`config.mk`:
```
export PLATFORM = asap7
export DESIGN_NAME = dff_force_sequencer
export DESIGN_NICKNAME = d
export VERILOG_FILES = /design/src/rtl/dff_force_sequencer_pkg.sv /design/src/rtl/dff_force_sequencer_force_cnt.sv /design/src/rtl/dff_force_sequencer.sv
export SDC_FILE = /design/constraint.sdc
export NUM_CORES = 1
export LEC_CHECK = 0
export BUFFER_PORTS_ARGS = -buffer_cell BUFx3_ASAP7_75t_R
export CORE_MARGIN = 2.5
export CORE_UTILIZATION = 35
export CORNER = BC
export DETAILED_ROUTE_END_ITERATION = 10
export HOLD_SLACK_MARGIN = 12.0
export PLACE_DENSITY = 0.62
export RECOVER_POWER = 25
export SYNTH_ARGS = -nofsm -noshare
export SYNTH_HDL_FRONTEND = slang
export SYNTH_HIERARCHICAL = 1
export SYNTH_MINIMUM_KEEP_SIZE = 0
export SYNTH_SLANG_ARGS = --single-unit
export TNS_END_PERCENT = 30
```
`constraint.sdc`:
```
# times in ps, capacitances in fF
create_clock -name CLK -period 310 [get_ports CLK]
set_input_delay 62 -clock CLK [delete_from_list [all_inputs] [get_ports CLK]]
set_output_delay 62 -clock CLK [all_outputs]
set_load 0.5 [all_outputs]
```
`src/rtl/dff_force_sequencer_pkg.sv`:
```
// Shared types and default sizes for the dff_force_sequencer block.
package dff_force_pkg;
  localparam int WIDTH_DEF = 1;
  localparam int CNT_W_DEF = 8;

  typedef enum logic [1:0] {
    IDLE  = 2'd0,
    DELAY = 2'd1,
    FORCE = 2'd2
  } state_t;
endpackage

```
`src/rtl/dff_force_sequencer_force_cnt.sv`:
```
// Loadable down-counter shared by the delay and hold phases.
// Load has priority over enable; the count parks at zero instead of wrapping.
module force_cnt #(
  parameter int CNT_W = 8
) (
  input  logic             clk_i,
  input  logic             rst_i,
  input  logic             load_i,
  input  logic [CNT_W-1:0] load_val_i,
  input  logic             en_i,
  output logic             zero_o,
  output logic             one_o
);

  logic [CNT_W-1:0] cnt_q;

  // Count register: load, else decrement toward zero.
  always_ff @(posedge clk_i) begin
    if (rst_i) begin
      cnt_q <= '0;
    end else if (load_i) begin
      cnt_q <= load_val_i;
    end else if (en_i && (cnt_q != '0)) begin
      cnt_q <= cnt_q - 1'b1;
    end
  end

  assign zero_o = (cnt_q == '0);
  assign one_o  = (cnt_q == {{(CNT_W-1){1'b0}}, 1'b1});

endmodule

```
`src/rtl/dff_force_sequencer.sv`:
```
// dff_force_sequencer: WIDTH-bit D register whose output Q can be overridden
// with a latched value for a programmed window (delay, then hold cycles).
// Optional macro FORCE_REARM_EN: when defined, each window re-arms itself
// with the latched delay/hold, giving a periodic force pattern until abort.
// Output flops (Q, Qbar, forcing, done) lag the FSM state by one edge, so a
// window occupying FORCE for hold cycles is visible on Q one edge later.
module dff_force_sequencer
  import dff_force_pkg::*;
#(
  parameter int WIDTH = WIDTH_DEF,
  parameter int CNT_W = CNT_W_DEF
) (
  input  logic             CLK,
  input  logic             RESET,
  input  logic [WIDTH-1:0] D,
  input  logic             start,
  input  logic [CNT_W-1:0] delay,
  input  logic [CNT_W-1:0] hold,
  input  logic [WIDTH-1:0] force_val,
  input  logic             abort,
  output logic [WIDTH-1:0] Q,
  output logic [WIDTH-1:0] Qbar,
  output logic             busy,
  output logic             forcing,
  output logic             done
);

  state_t           state_q;
  logic [CNT_W-1:0] delay_q;
  logic [CNT_W-1:0] hold_q;
  logic [WIDTH-1:0] fval_q;
  logic [WIDTH-1:0] q_q;
  logic [WIDTH-1:0] qbar_q;
  logic             forcing_q;
  logic             done_q;

  logic             cnt_load;
  logic             cnt_en;
  logic [CNT_W-1:0] cnt_val;
  logic             cnt_zero;
  logic             cnt_one;
  logic             cnt_last;

  logic             accept;
  logic             force_win;
  logic             win_end;
  logic [WIDTH-1:0] q_d;

  force_cnt #(.CNT_W(CNT_W)) u_cnt (
    .clk_i      (CLK),
    .rst_i      (RESET),
    .load_i     (cnt_load),
    .load_val_i (cnt_val),
    .en_i       (cnt_en),
    .zero_o     (cnt_zero),
    .one_o      (cnt_one)
  );

  // Zero is treated like one so a phase can never stall on an empty count.
  assign cnt_last  = cnt_one | cnt_zero;
  assign accept    = (state_q == IDLE) && start && !abort;
  assign force_win = (state_q == FORCE) && !abort;
  assign win_end   = !abort &&
                     (((state_q == FORCE) && cnt_last) ||
                      ((state_q == DELAY) && (hold_q == '0)));
  // Q holds the live D sample whenever it is not overridden.
  assign q_d       = force_win ? fval_q : D;

  // Counter control: load at phase entry, otherwise count down.
  always_comb begin
    cnt_load = 1'b0;
    cnt_en   = 1'b0;
    cnt_val  = hold_q;
    case (state_q)
      IDLE: begin
        if (accept) begin
          cnt_load = 1'b1;
          cnt_val  = (delay == '0) ? hold : delay;
        end
      end
      DELAY: begin
        if (cnt_last) begin
          cnt_load = 1'b1;
          cnt_val  = hold_q;
        end else begin
          cnt_en = 1'b1;
        end
      end
      FORCE: begin
        if (cnt_last) begin
`ifdef FORCE_REARM_EN
          cnt_load = 1'b1;
          cnt_val  = (delay_q == '0) ? hold_q : delay_q;
`endif
        end else begin
          cnt_en = 1'b1;
        end
      end
      default: ;
    endcase
  end

  // Sequencer FSM with registered Q/Qbar/forcing/done.
  always_ff @(posedge CLK) begin
    if (RESET) begin
      state_q   <= IDLE;
      delay_q   <= '0;
      hold_q    <= '0;
      fval_q    <= '0;
      q_q       <= '0;
      qbar_q    <= '1;
      forcing_q <= 1'b0;
      done_q    <= 1'b0;
    end else begin
      q_q       <= q_d;
      qbar_q    <= ~q_d;
      forcing_q <= force_win;
      done_q    <= win_end;
      if (abort) begin
        state_q <= IDLE;
      end else begin
        case (state_q)
          IDLE: begin
            if (start) begin
              delay_q <= delay;
              hold_q  <= hold;
              fval_q  <= force_val;
              // A zero-length window spends one cycle in DELAY to report done.
              if (hold == '0)       state_q <= DELAY;
              else if (delay == '0) state_q <= FORCE;
              else                  state_q <= DELAY;
            end
          end
          DELAY: begin
            if (hold_q == '0)  state_q <= IDLE;
            else if (cnt_last) state_q <= FORCE;
          end
          FORCE: begin
            if (cnt_last) begin
`ifdef FORCE_REARM_EN
              state_q <= (delay_q == '0) ? FORCE : DELAY;
`else
              state_q <= IDLE;
`endif
            end
          end
          default: state_q <= IDLE;
        endcase
      end
    end
  end

  assign Q       = q_q;
  assign Qbar    = qbar_q;
  assign busy    = (state_q != IDLE);
  assign forcing = forcing_q;
  assign done    = done_q;

endmodule

```
==> results.cfg, run 1 <==
[placed_design]
place.gp.congestion = 0.506
detailedPlacementHpwl_um = 370
buffer_ports.inserted = 26

[synth]
post_synth_instance_area_sq_um = 21.5
postSynthCellCount = 169
mappedNetlistNets = 191
number_of_library_cell_types_mapped_by_synthesis = 30
synth_simple_gate_area_share_pct = 28.4
ys_dominant_reg_cell = DFFHQNx1
post_synthesis_mean_instance_area_sq_um = 0.127
postSynthRegisterBits = 23
synth-xor-area-share_pct = 0
synth_compound_area_share_pct = 31.9
async_reset_ff_share_pct = 0
seq_area_frac_synth_pct = 31.2
yosys.area_share.adder_pct = 0
synth_comb_area_leader = compound AO/OA/AOI/OAI gates
yosysWarnings = 33

[floorplanning]
coreArea_sq_um = 58.8
std_cell_rows = 28
start_util_pct = 36.6
floorplan.die_area_sq_um = 165
io_pins = 27
dieWidth_um = 12.8
die_y_um = 12.8

[power]
clock_power_share_pct = 18.5
p_sw_uw = 135
power.switching_fraction_pct = 34.6
leakage_nw = 14.5
combinational_cell_fraction_of_total_power_pct = 43.3
ir_drop_v = 0.00357
p_seq_share_pct = 38.2
power_density_nw_per_um2 = 15600
internal-power_uw = 256

[cts]
cts_num_sinks = 23
post_cts_repair_timing_setup_buffer_count = 0
ctsLongestPathBuffers = 2
cts_inserted_buffers = 3
clkTransAtPathRegs_ps = 31
clock_tree.htree_level_count = 1
clock_latency_ps = 38
cts.root.buffer_cell = BUFx2
tritoncts_clock_tree = done
cts-hold-fix-buffers = 0
cts.repair.resized = 0

[sta]
setup-tns-final_ps = 0
hold_viol_final = 0
max_slew_margin_pct = 73.2
count_of_final_setup_violators = 0
rsz0062_at_grt = no
clock.fmax_mhz = 3620
worst-slew-pin-transition_ps = 85.6
post-route-period-util_pct = 89.1
final_max_slew_viol_count = 0
fin_worst_skew_ps = 3.56
period_needed_ps = 276

[run]
maxCapViolCount = 0

[route]
wirelength_um = 455
detailroute.wirelength.m4_um = 50
drt_pre_antenna_iters = 2
drc = 0
detail-route-antenna-nets = 0
topRoutingLayerUsed = M5
wire_per_inst_um = 1.81
routed-wl-m3_um = 199
vias = 1614
detail_route.vias_per_cell = 6.43
first_iter_violations = 37
drt-m2-wl_um = 183

[critical_path]
arrival_time_at_the_worst_endpoint_ps = 316
endpoint_kind = flop
worst_ep_required_time_ps = 349
critical_path.max_fanout = 9
critPathKind = flop to flop
worst_setup_path_start_kind = flop

[cells_and_area]
layout.nets = 218
layout-area-overhead-vs-synth_pct = 16.5
num_antenna_cells = 0
final_core_utilization_pct = 42.6
final_layout_size_suffix_gt1_share_pct = 34.9
fillcell_total = 326

[outcome]
status = finished, final reports clean

[grt]
grt.overflow.total = 0
grt_pass1_vias = 1453
grt_use_total_pct = 3.35
grt_max_degree = 35
global_route_wire_length_before_repair_um = 720

[min_path]
min-delay-path-class = input pin to flop
[metrics by stage]
step	instance area (sq um)	cells	hold slack, ps	total power, mW	worst slack (ps)
after detailed placement	24.7	247	52.0	0.323	29.9
final	25.1	251	34.2	0.391	33.7
after global routing	25.1	251	33.1	0.406	24.9
after floorplan	21.5	169	47.4	0.300	55.0
after CTS	25.1	251	33.9	0.392	35.8
after global placement	24.7	247	52.5	0.324	30.5
[worst paths after layout]
path	startpoint	to	slack [ps]	depth (start not counted)
min	RESET	Q$_SDFF_PP0_	34	2
min reg2reg	fval_q$_SDFFE_PP0P_	Q$_SDFF_PP0_	54	2
max	u_cnt/cnt_q[4]$_SDFFE_PP0P_	u_cnt/cnt_q[6]$_SDFFE_PP0P_	34	9
max reg2reg	u_cnt/cnt_q[4]$_SDFFE_PP0P_	u_cnt/cnt_q[6]$_SDFFE_PP0P_	34	9
[cell usage after synthesis, types with 2 or more instances]
cell type / n / area, sq um
AND2x2: 6 / 0.525
AND3x1: 8 / 0.700
AND4x1: 5 / 0.510
AND4x2: 4 / 0.467
AO21x1: 10 / 0.875
AO22x1: 3 / 0.394
AOI211x1: 9 / 1.57
AOI21x1: 12 / 1.40
BUFx6f: 4 / 0.583
DFFHQNx1: 23 / 6.71
INVx1: 21 / 0.919
NAND2x1: 13 / 1.14
NOR2x1: 4 / 0.350
OA211x2: 12 / 1.40
OA21x2: 7 / 0.714
OAI21x1: 2 / 0.233
OR2x2: 2 / 0.175
OR3x1: 6 / 0.525
OR4x1: 6 / 0.612
OR5x1: 2 / 0.233
[worst max-delay path: stages, from the launching register on]
cell and delay, ps:
DFFHQNx1 55, AND3x1 31, AND4x1 29, AND3x1 25, OR2x2 19, AO21x1 30
INVx1 32, AND3x1 18, AO21x1 15, AO32x1 22
[placed cells by master (no fill, tap or decap)]
| cell | n |
|---|---|
| OR3x1 | 6 |
| OA211x2 | 12 |
| OR2x2 | 2 |
| BUFx3 | 24 |
| AND3x1 | 8 |
| AO22x1 | 3 |
| NAND3x1 | 1 |
| AND2x2 | 6 |
| OR5x1 | 2 |
| AND4x2 | 4 |
| OR3x2 | 1 |
| NOR2x1 | 4 |
| AO32x1 | 1 |
| AO221x1 | 1 |
| BUFx12 | 1 |
| NAND2x1 | 13 |
| DFFHQNx1 | 23 |
| AND3x4 | 1 |
| NOR2x2 | 1 |
| NAND2x2 | 1 |
| OA21x2 | 7 |
| OAI21x1 | 2 |
| AO21x1 | 10 |
| AND4x1 | 5 |
| OR4x1 | 6 |
| BUFx2 | 7 |
| AOI21x1 | 12 |
| OR4x2 | 1 |
| INVx1 | 21 |
| AOI211x1 | 9 |
[final cells by class]
class,instances,area (sq um),area share [%]
inverter,21,0.919,3.66
clock buffer,4,0.452,1.80
tap,56,1.63,6.52
sequential,23,6.71,26.8
multi-input combinational,119,13.0,51.7
timing repair buffer,28,2.39,9.54
[logic make-up (layout without fill, tap and decap cells)]
kind of cell    Yosys count  after routing
flops                    23             23
simple gates             62             62
buf+inv                  27             53
compound gates           57             57
[layer usage]
metal / global-route usage, % / up-vias
M3: 5.74 / 85
M4: 1.98 / 17
M6: 0 / 0
M2: 7.41 / 841
M7: 0 / -
M5: 1.33 / 0
M1: - / 671
[sequential cells by signal (all words and copies together) (netlist names)]
register	cells
done	1
fval_q	1
u_cnt/cnt_q	8
forcing	1
hold_q	8
Qbar	1
Q	1
state_q	2
[power groups by stage]
| stage | clock, mW | sequential, mW | combinational [mW] |
|---|---|---|---|
| final | 0.0725 | 0.149 | 0.169 |
| after floorplan | 0 | 0.151 | 0.150 |
| after global routing | 0.0773 | 0.150 | 0.178 |
| after detailed placement | 0 | 0.154 | 0.169 |
| after CTS | 0.0731 | 0.149 | 0.170 |
| after global placement | 0 | 0.154 | 0.170 |
No activity file was read; power rests on OpenSTA's default activity.
==> run 2: changes to the inputs <==
- BUFFER_PORTS_ARGS: -buffer_cell BUFx3_ASAP7_75t_R -> -buffer_cell BUFx2_ASAP7_75t_R
==> results.cfg, run 2 (synthesis gave the netlist of run 1 again) <==
[sta]
count_of_final_setup_violators = 0
worst-slew-pin-transition_ps = 66.3
setup-tns-final_ps = 0
max_slew_margin_pct = 79.3
rsz0062_at_grt = no
period_needed_ps = 259
clock.fmax_mhz = 3860
final_max_slew_viol_count = 0
timing.hold.ws_ps = 37.6
post-route-period-util_pct = 83.5
hold_viol_final = 0
fin_worst_skew_ps = 3.49
final.setup.worst_slack_ps = 51.1

[power]
finalPower_uw = 389
power_density_nw_per_um2 = 15700
power.switching_fraction_pct = 34.9
combinational_cell_fraction_of_total_power_pct = 43.1
internal-power_uw = 254
clock_power_share_pct = 18.6
leakage_nw = 14.1
p_sw_uw = 136
ir_drop_v = 0.00270
p_seq_share_pct = 38.3

[critical_path]
reg2reg_depth = 9
worst_setup_path_start_kind = flop
worst_path_largest_cell_delay_ps = 55
family_with_the_most_delay_on_the_worst_path = simple AND/OR/NAND/NOR gates
worst_ep_required_time_ps = 349
arrival_time_at_the_worst_endpoint_ps = 298
timing.reg2reg.setup_slack_ps = 51
endpoint_kind = flop
critPathKind = flop to flop
worstPathCellList = AND3x1 > AND4x1 > AND3x1 > NOR2x1 > OA21x2 > INVx1 > AOI21x1 > AO221x1 > OA211x2
timing.critical_path.mode_cell = AND3x1
ff_to_ff_start = u_cnt/cnt_q[4]$_SDFFE_PP0P_
critical_path.max_fanout = 6
critical_path_slowest_stage_cell = DFFHQNx1
critPathBufInv = 1
crit-reg2reg-capture = u_cnt/cnt_q[2]$_SDFFE_PP0P_

[cells_and_area]
layout-area-overhead-vs-synth_pct = 15.3
layout.cells.most_common_list = BUFx2 (29), DFFHQNx1 (23), INVx1 (21)
finish.instance_area_sq_um = 24.8
final_core_utilization_pct = 42.2
num_antenna_cells = 0
layout.nets = 218
top_regs = hold_q (8), u_cnt/cnt_q (8), state_q (2)
final_layout_size_suffix_gt1_share_pct = 34.9
fillcell_total = 314
most_common_cell_after_layout_fill_and_taps_aside = BUFx2
post_layout_nonfiller_instances = 251

[floorplanning]
dieWidth_um = 12.8
io_pins = 27
die_y_um = 12.8
floorplan.die_area_sq_um = 165
start_util_pct = 36.6
std_cell_rows = 28
coreArea_sq_um = 58.8

[cts]
ctsLongestPathBuffers = 2
cts_num_sinks = 23
cts_inserted_buffers = 3
clock_tree.htree_level_count = 1
clock_latency_ps = 37
tritoncts_clock_tree = done
clkTransAtPathRegs_ps = 31
cts-hold-fix-buffers = 0
post_cts_repair_timing_setup_buffer_count = 0
cts.root.buffer_cell = BUFx2
cts.repair.resized = 0

[grt]
grt_max_degree = 27
grt_use_total_pct = 3.34
grt_pass1_vias = 1503
global_route_wire_length_before_repair_um = 729
grt.overflow.total = 0

[route]
wirelength_um = 462
drc = 0
drt_pre_antenna_iters = 3
vias = 1643
wire_per_inst_um = 1.84
first_iter_violations = 43
detail_route.vias_per_cell = 6.55
detail-route-antenna-nets = 0

[placed_design]
place_area_sq_um = 24.3
place.gp.congestion = 0.501
place_inst = 247
detailedPlacementHpwl_um = 364
place_ws_ps = 47.0
buffer_ports.inserted = 26

[min_path]
whs_endpoint = u_cnt/cnt_q[7]$_SDFFE_PP0P_
min-delay-path-class = input pin to flop
whs_path_depth = 2
worst_hold_path_startpoint = RESET

[outcome]
status = finished, final reports clean

[run]
maxCapViolCount = 0
-- run 2: cell types whose count changed in the layout (fill, tap and decap cells not counted) --
cell and change:
BUFx2 +22, BUFx3 -23, BUFx6f +1
-- run 2: routing by layer --
metal,track usage [%],vias to the layer above,routed length [um]
M1,-,671,-
M2,7.50,870,188
M3,5.84,86,202
M4,1.81,16,50
M5,1.18,0,21
M6,0,0,0
M7,0,-,0
-- run 2: cell type report --
type	instances	area, sq um	area share (%)
clock buffer	4	0.452	1.82
inverter	21	0.919	3.70
multi-input combinational	119	13.0	52.3
sequential	23	6.71	27.0
tap	56	1.63	6.58
timing repair buffer	28	2.13	8.58
-- run 2: worst max-delay path by stage --
stage,to,depth (start not counted),start
2_1_floorplan,u_cnt/cnt_q[6]$_SDFFE_PP0P_,9,u_cnt/cnt_q[4]$_SDFFE_PP0P_
3_3_place_gp,u_cnt/cnt_q[2]$_SDFFE_PP0P_,9,u_cnt/cnt_q[4]$_SDFFE_PP0P_
3_5_place_dp,u_cnt/cnt_q[2]$_SDFFE_PP0P_,9,u_cnt/cnt_q[4]$_SDFFE_PP0P_
4_1_cts,u_cnt/cnt_q[2]$_SDFFE_PP0P_,9,u_cnt/cnt_q[4]$_SDFFE_PP0P_
5_1_grt,u_cnt/cnt_q[2]$_SDFFE_PP0P_,9,u_cnt/cnt_q[4]$_SDFFE_PP0P_
6_report,u_cnt/cnt_q[2]$_SDFFE_PP0P_,9,u_cnt/cnt_q[4]$_SDFFE_PP0P_
-- run 2: power groups by stage --
stage	logic (mW)	clock network (mW)	registers (mW)
final	0.168	0.0725	0.149
after CTS	0.168	0.0730	0.149
after floorplan	0.150	0	0.151
after global placement	0.167	0	0.154
after global routing	0.176	0.0778	0.150
after detailed placement	0.167	0	0.153
-- run 2: worst register-to-register path, stage delays in order (launching register included) --
cell and delay [ps]:
DFFHQNx1 55, AND3x1 32, AND4x1 29, AND3x1 25, NOR2x1 11, OA21x2 17, INVx1 20, AOI21x1 22
AO221x1 25, OA211x2 27
==> run 3: changes to the inputs <==
- ABC_AREA: default -> 1
- PLACE_DENSITY: 0.62 -> 0.64
- clock period: 310 -> 210 ps (I/O delays scaled with it)
==> results.cfg, run 3 <==
[sta]
final_max_slew_viol_count = 0
timing.hold.ws_ps = 22.4
fin_worst_skew_ps = 3.44
post-route-period-util_pct = 101
count_of_final_setup_violators = 3
period_needed_ps = 211
rsz0062_at_grt = yes
final.setup.worst_slack_ps = -1.25
clock.fmax_mhz = 4730
max_slew_margin_pct = 85.4
worst-slew-pin-transition_ps = 46.6
hold_viol_final = 0

[critical_path]
critical_path.max_fanout = 9
arrival_time_at_the_worst_endpoint_ps = 238
endpoint_kind = flop
reg2reg_depth = 10
worst_ep_required_time_ps = 237
worst_setup_path_start_kind = flop
critPathKind = flop to flop

[synth]
synth_area_leaders = DFFHQNx1 (27%), NOR2x1 (12%), NAND2x1 (9.5%)
synthDominantCellAreaShare_pct = 26.9
ys_top_cells_by_count = INVx1 (42), NOR2x1 (33), NAND2x1 (27)
post_synthesis_mean_instance_area_sq_um = 0.110
mappedNetlistNets = 249
async_reset_ff_share_pct = 0
number_of_library_cell_types_mapped_by_synthesis = 28
yosysWarnings = 33
synth_area_leader_cell = DFFHQNx1
ys_dominant_reg_cell = DFFHQNx1
post_synth_instance_area_sq_um = 24.9
postSynthCellCount = 227
synth_most_common_cell = INVx1
seq_area_frac_synth_pct = 26.9
postSynthRegisterBits = 23

[placed_design]
detailedPlacementHpwl_um = 408
place_area_sq_um = 30.0
buffer_ports.inserted = 26
place.gp.congestion = 0.541

[cells_and_area]
most_common_cell_after_layout_fill_and_taps_aside = INVx1
layout.nets = 300
num_antenna_cells = 0
final_layout_size_suffix_gt1_share_pct = 35.4
layout-area-overhead-vs-synth_pct = 24.0
fillcell_total = 403
layout.cells.most_common_list = INVx1 (39), NOR2x1 (32), BUFx2 (30)
top_regs = hold_q (8), u_cnt/cnt_q (8), state_q (2)
finish.instance_area_sq_um = 30.9

[route]
detail-route-antenna-nets = 0
drt-m2-wl_um = 187
drc = 0
vias = 1811
detailroute.wirelength.m4_um = 37
drt_pre_antenna_iters = 2
detail_route.vias_per_cell = 5.37
routed-wl-m3_um = 227
wirelength_um = 473
first_iter_violations = 18
wire_per_inst_um = 1.40

[grt]
global_route_wire_length_before_repair_um = 777
grt_pass1_vias = 1734
grt.overflow.total = 0
grt_use_total_pct = 3.27
grt_max_degree = 14

[power]
power_density_nw_per_um2 = 23900
ir_drop_v = 0.00534
leakage_nw = 19.3

[floorplanning]
io_pins = 27
coreArea_sq_um = 67.8
die_y_um = 13.4
start_util_pct = 36.8
std_cell_rows = 30
dieWidth_um = 13.4
floorplan.die_area_sq_um = 181

[cts]
tritoncts_clock_tree = done
clock_tree.htree_level_count = 1
cts_inserted_buffers = 3
ctsLongestPathBuffers = 2
cts_num_sinks = 23
cts-hold-fix-buffers = 0
clock_latency_ps = 37
clkTransAtPathRegs_ps = 31
cts.root.buffer_cell = BUFx2

[outcome]
violations = setup timing
status = finished, violations left

[min_path]
whs_path_depth = 2
min-delay-path-class = input pin to flop

[run]
maxCapViolCount = 0
==> run 3: path summary, 6_finish.rpt <==
path                               startpoint                          end  slack, ps
setup / recovery  u_cnt/cnt_q[4]$_SDFFE_PP0P_  u_cnt/cnt_q[4]$_SDFFE_PP0P_         -1
hold / removal                      force_val          fval_q$_SDFFE_PP0P_         22
setup reg to reg  u_cnt/cnt_q[4]$_SDFFE_PP0P_  u_cnt/cnt_q[4]$_SDFFE_PP0P_         -1
hold reg to reg   u_cnt/cnt_q[3]$_SDFFE_PP0P_  u_cnt/cnt_q[3]$_SDFFE_PP0P_         51
==> run 3: metal layers <==
| metal | share of wire (%) | track usage (%) |
|---|---|---|
| M2 | 40 | 6.57 |
| M3 | 48 | 6.59 |
| M4 | 7.8 | 1.49 |
| M5 | 4.2 | 1.19 |
| M6 | 0 | 0 |
| M7 | 0 | 0 |
==> run 3: cell families (layout without fill, tap and decap cells) <==
logic type | Yosys count | count (layout) | share of synthesized area, %
and+or+nand+nor | 94 | 94 | 36.5
AOI/OAI and AO/OA | 59 | 59 | 24.9
buffers and inverters | 50 | 100 | 11.0
DFF | 23 | 23 | 26.9
xor gates and xnor gates | 1 | 1 | 0.643
==> run 3: area by class of cell <==
type,count,area (sq um),area share (%)
inverters,45,2.13,6.89
clock buffers,4,0.452,1.46
multi-input cells,154,15.6,50.6
flip-flops and latches,23,6.71,21.7
well taps,60,1.75,5.66
repair buffers,51,4.24,13.7
==> run 3: stage by stage <==
stage	util, %	power (mW)	setup slack, ps	TNS [ps]	cells
after detailed placement	44.2	0.618	-8.25	-23.6	330
after global placement	44.2	0.617	-6.70	-17.4	330
after global routing	45.6	0.764	-7.31	-37.9	337
after CTS	45.1	0.722	-1.11	-2.83	335
final	45.6	0.738	-1.25	-2.70	337
after floorplan	-	0.521	-17.9	-112	227
==> run 3: report_power, final <==
part           internal (mW)  leakage (nW)  switching [mW]
registers              0.197          3.73          0.0157
clock network         0.0519         0.359          0.0533
logic                  0.194          15.2           0.226
==> run 3: repair_timing <==
item,in CTS,in global routing
setup endpoints to repair,6,8
pin swaps,5,2
setup buffers,1,2
endpoints found under the hold margin,0,0
gates resized for setup,3,5
==> run 3: critical path: stages (launching register included) <==
cell	delay, ps
DFFHQNx1	45
NAND2x1	9
NOR2x1	17
AND4x1	30
NOR2x2	12
AND2x4	16
AO21x2	23
AOI21x1	11
BUFx6f	17
NAND2x1	9
AOI21x1	10
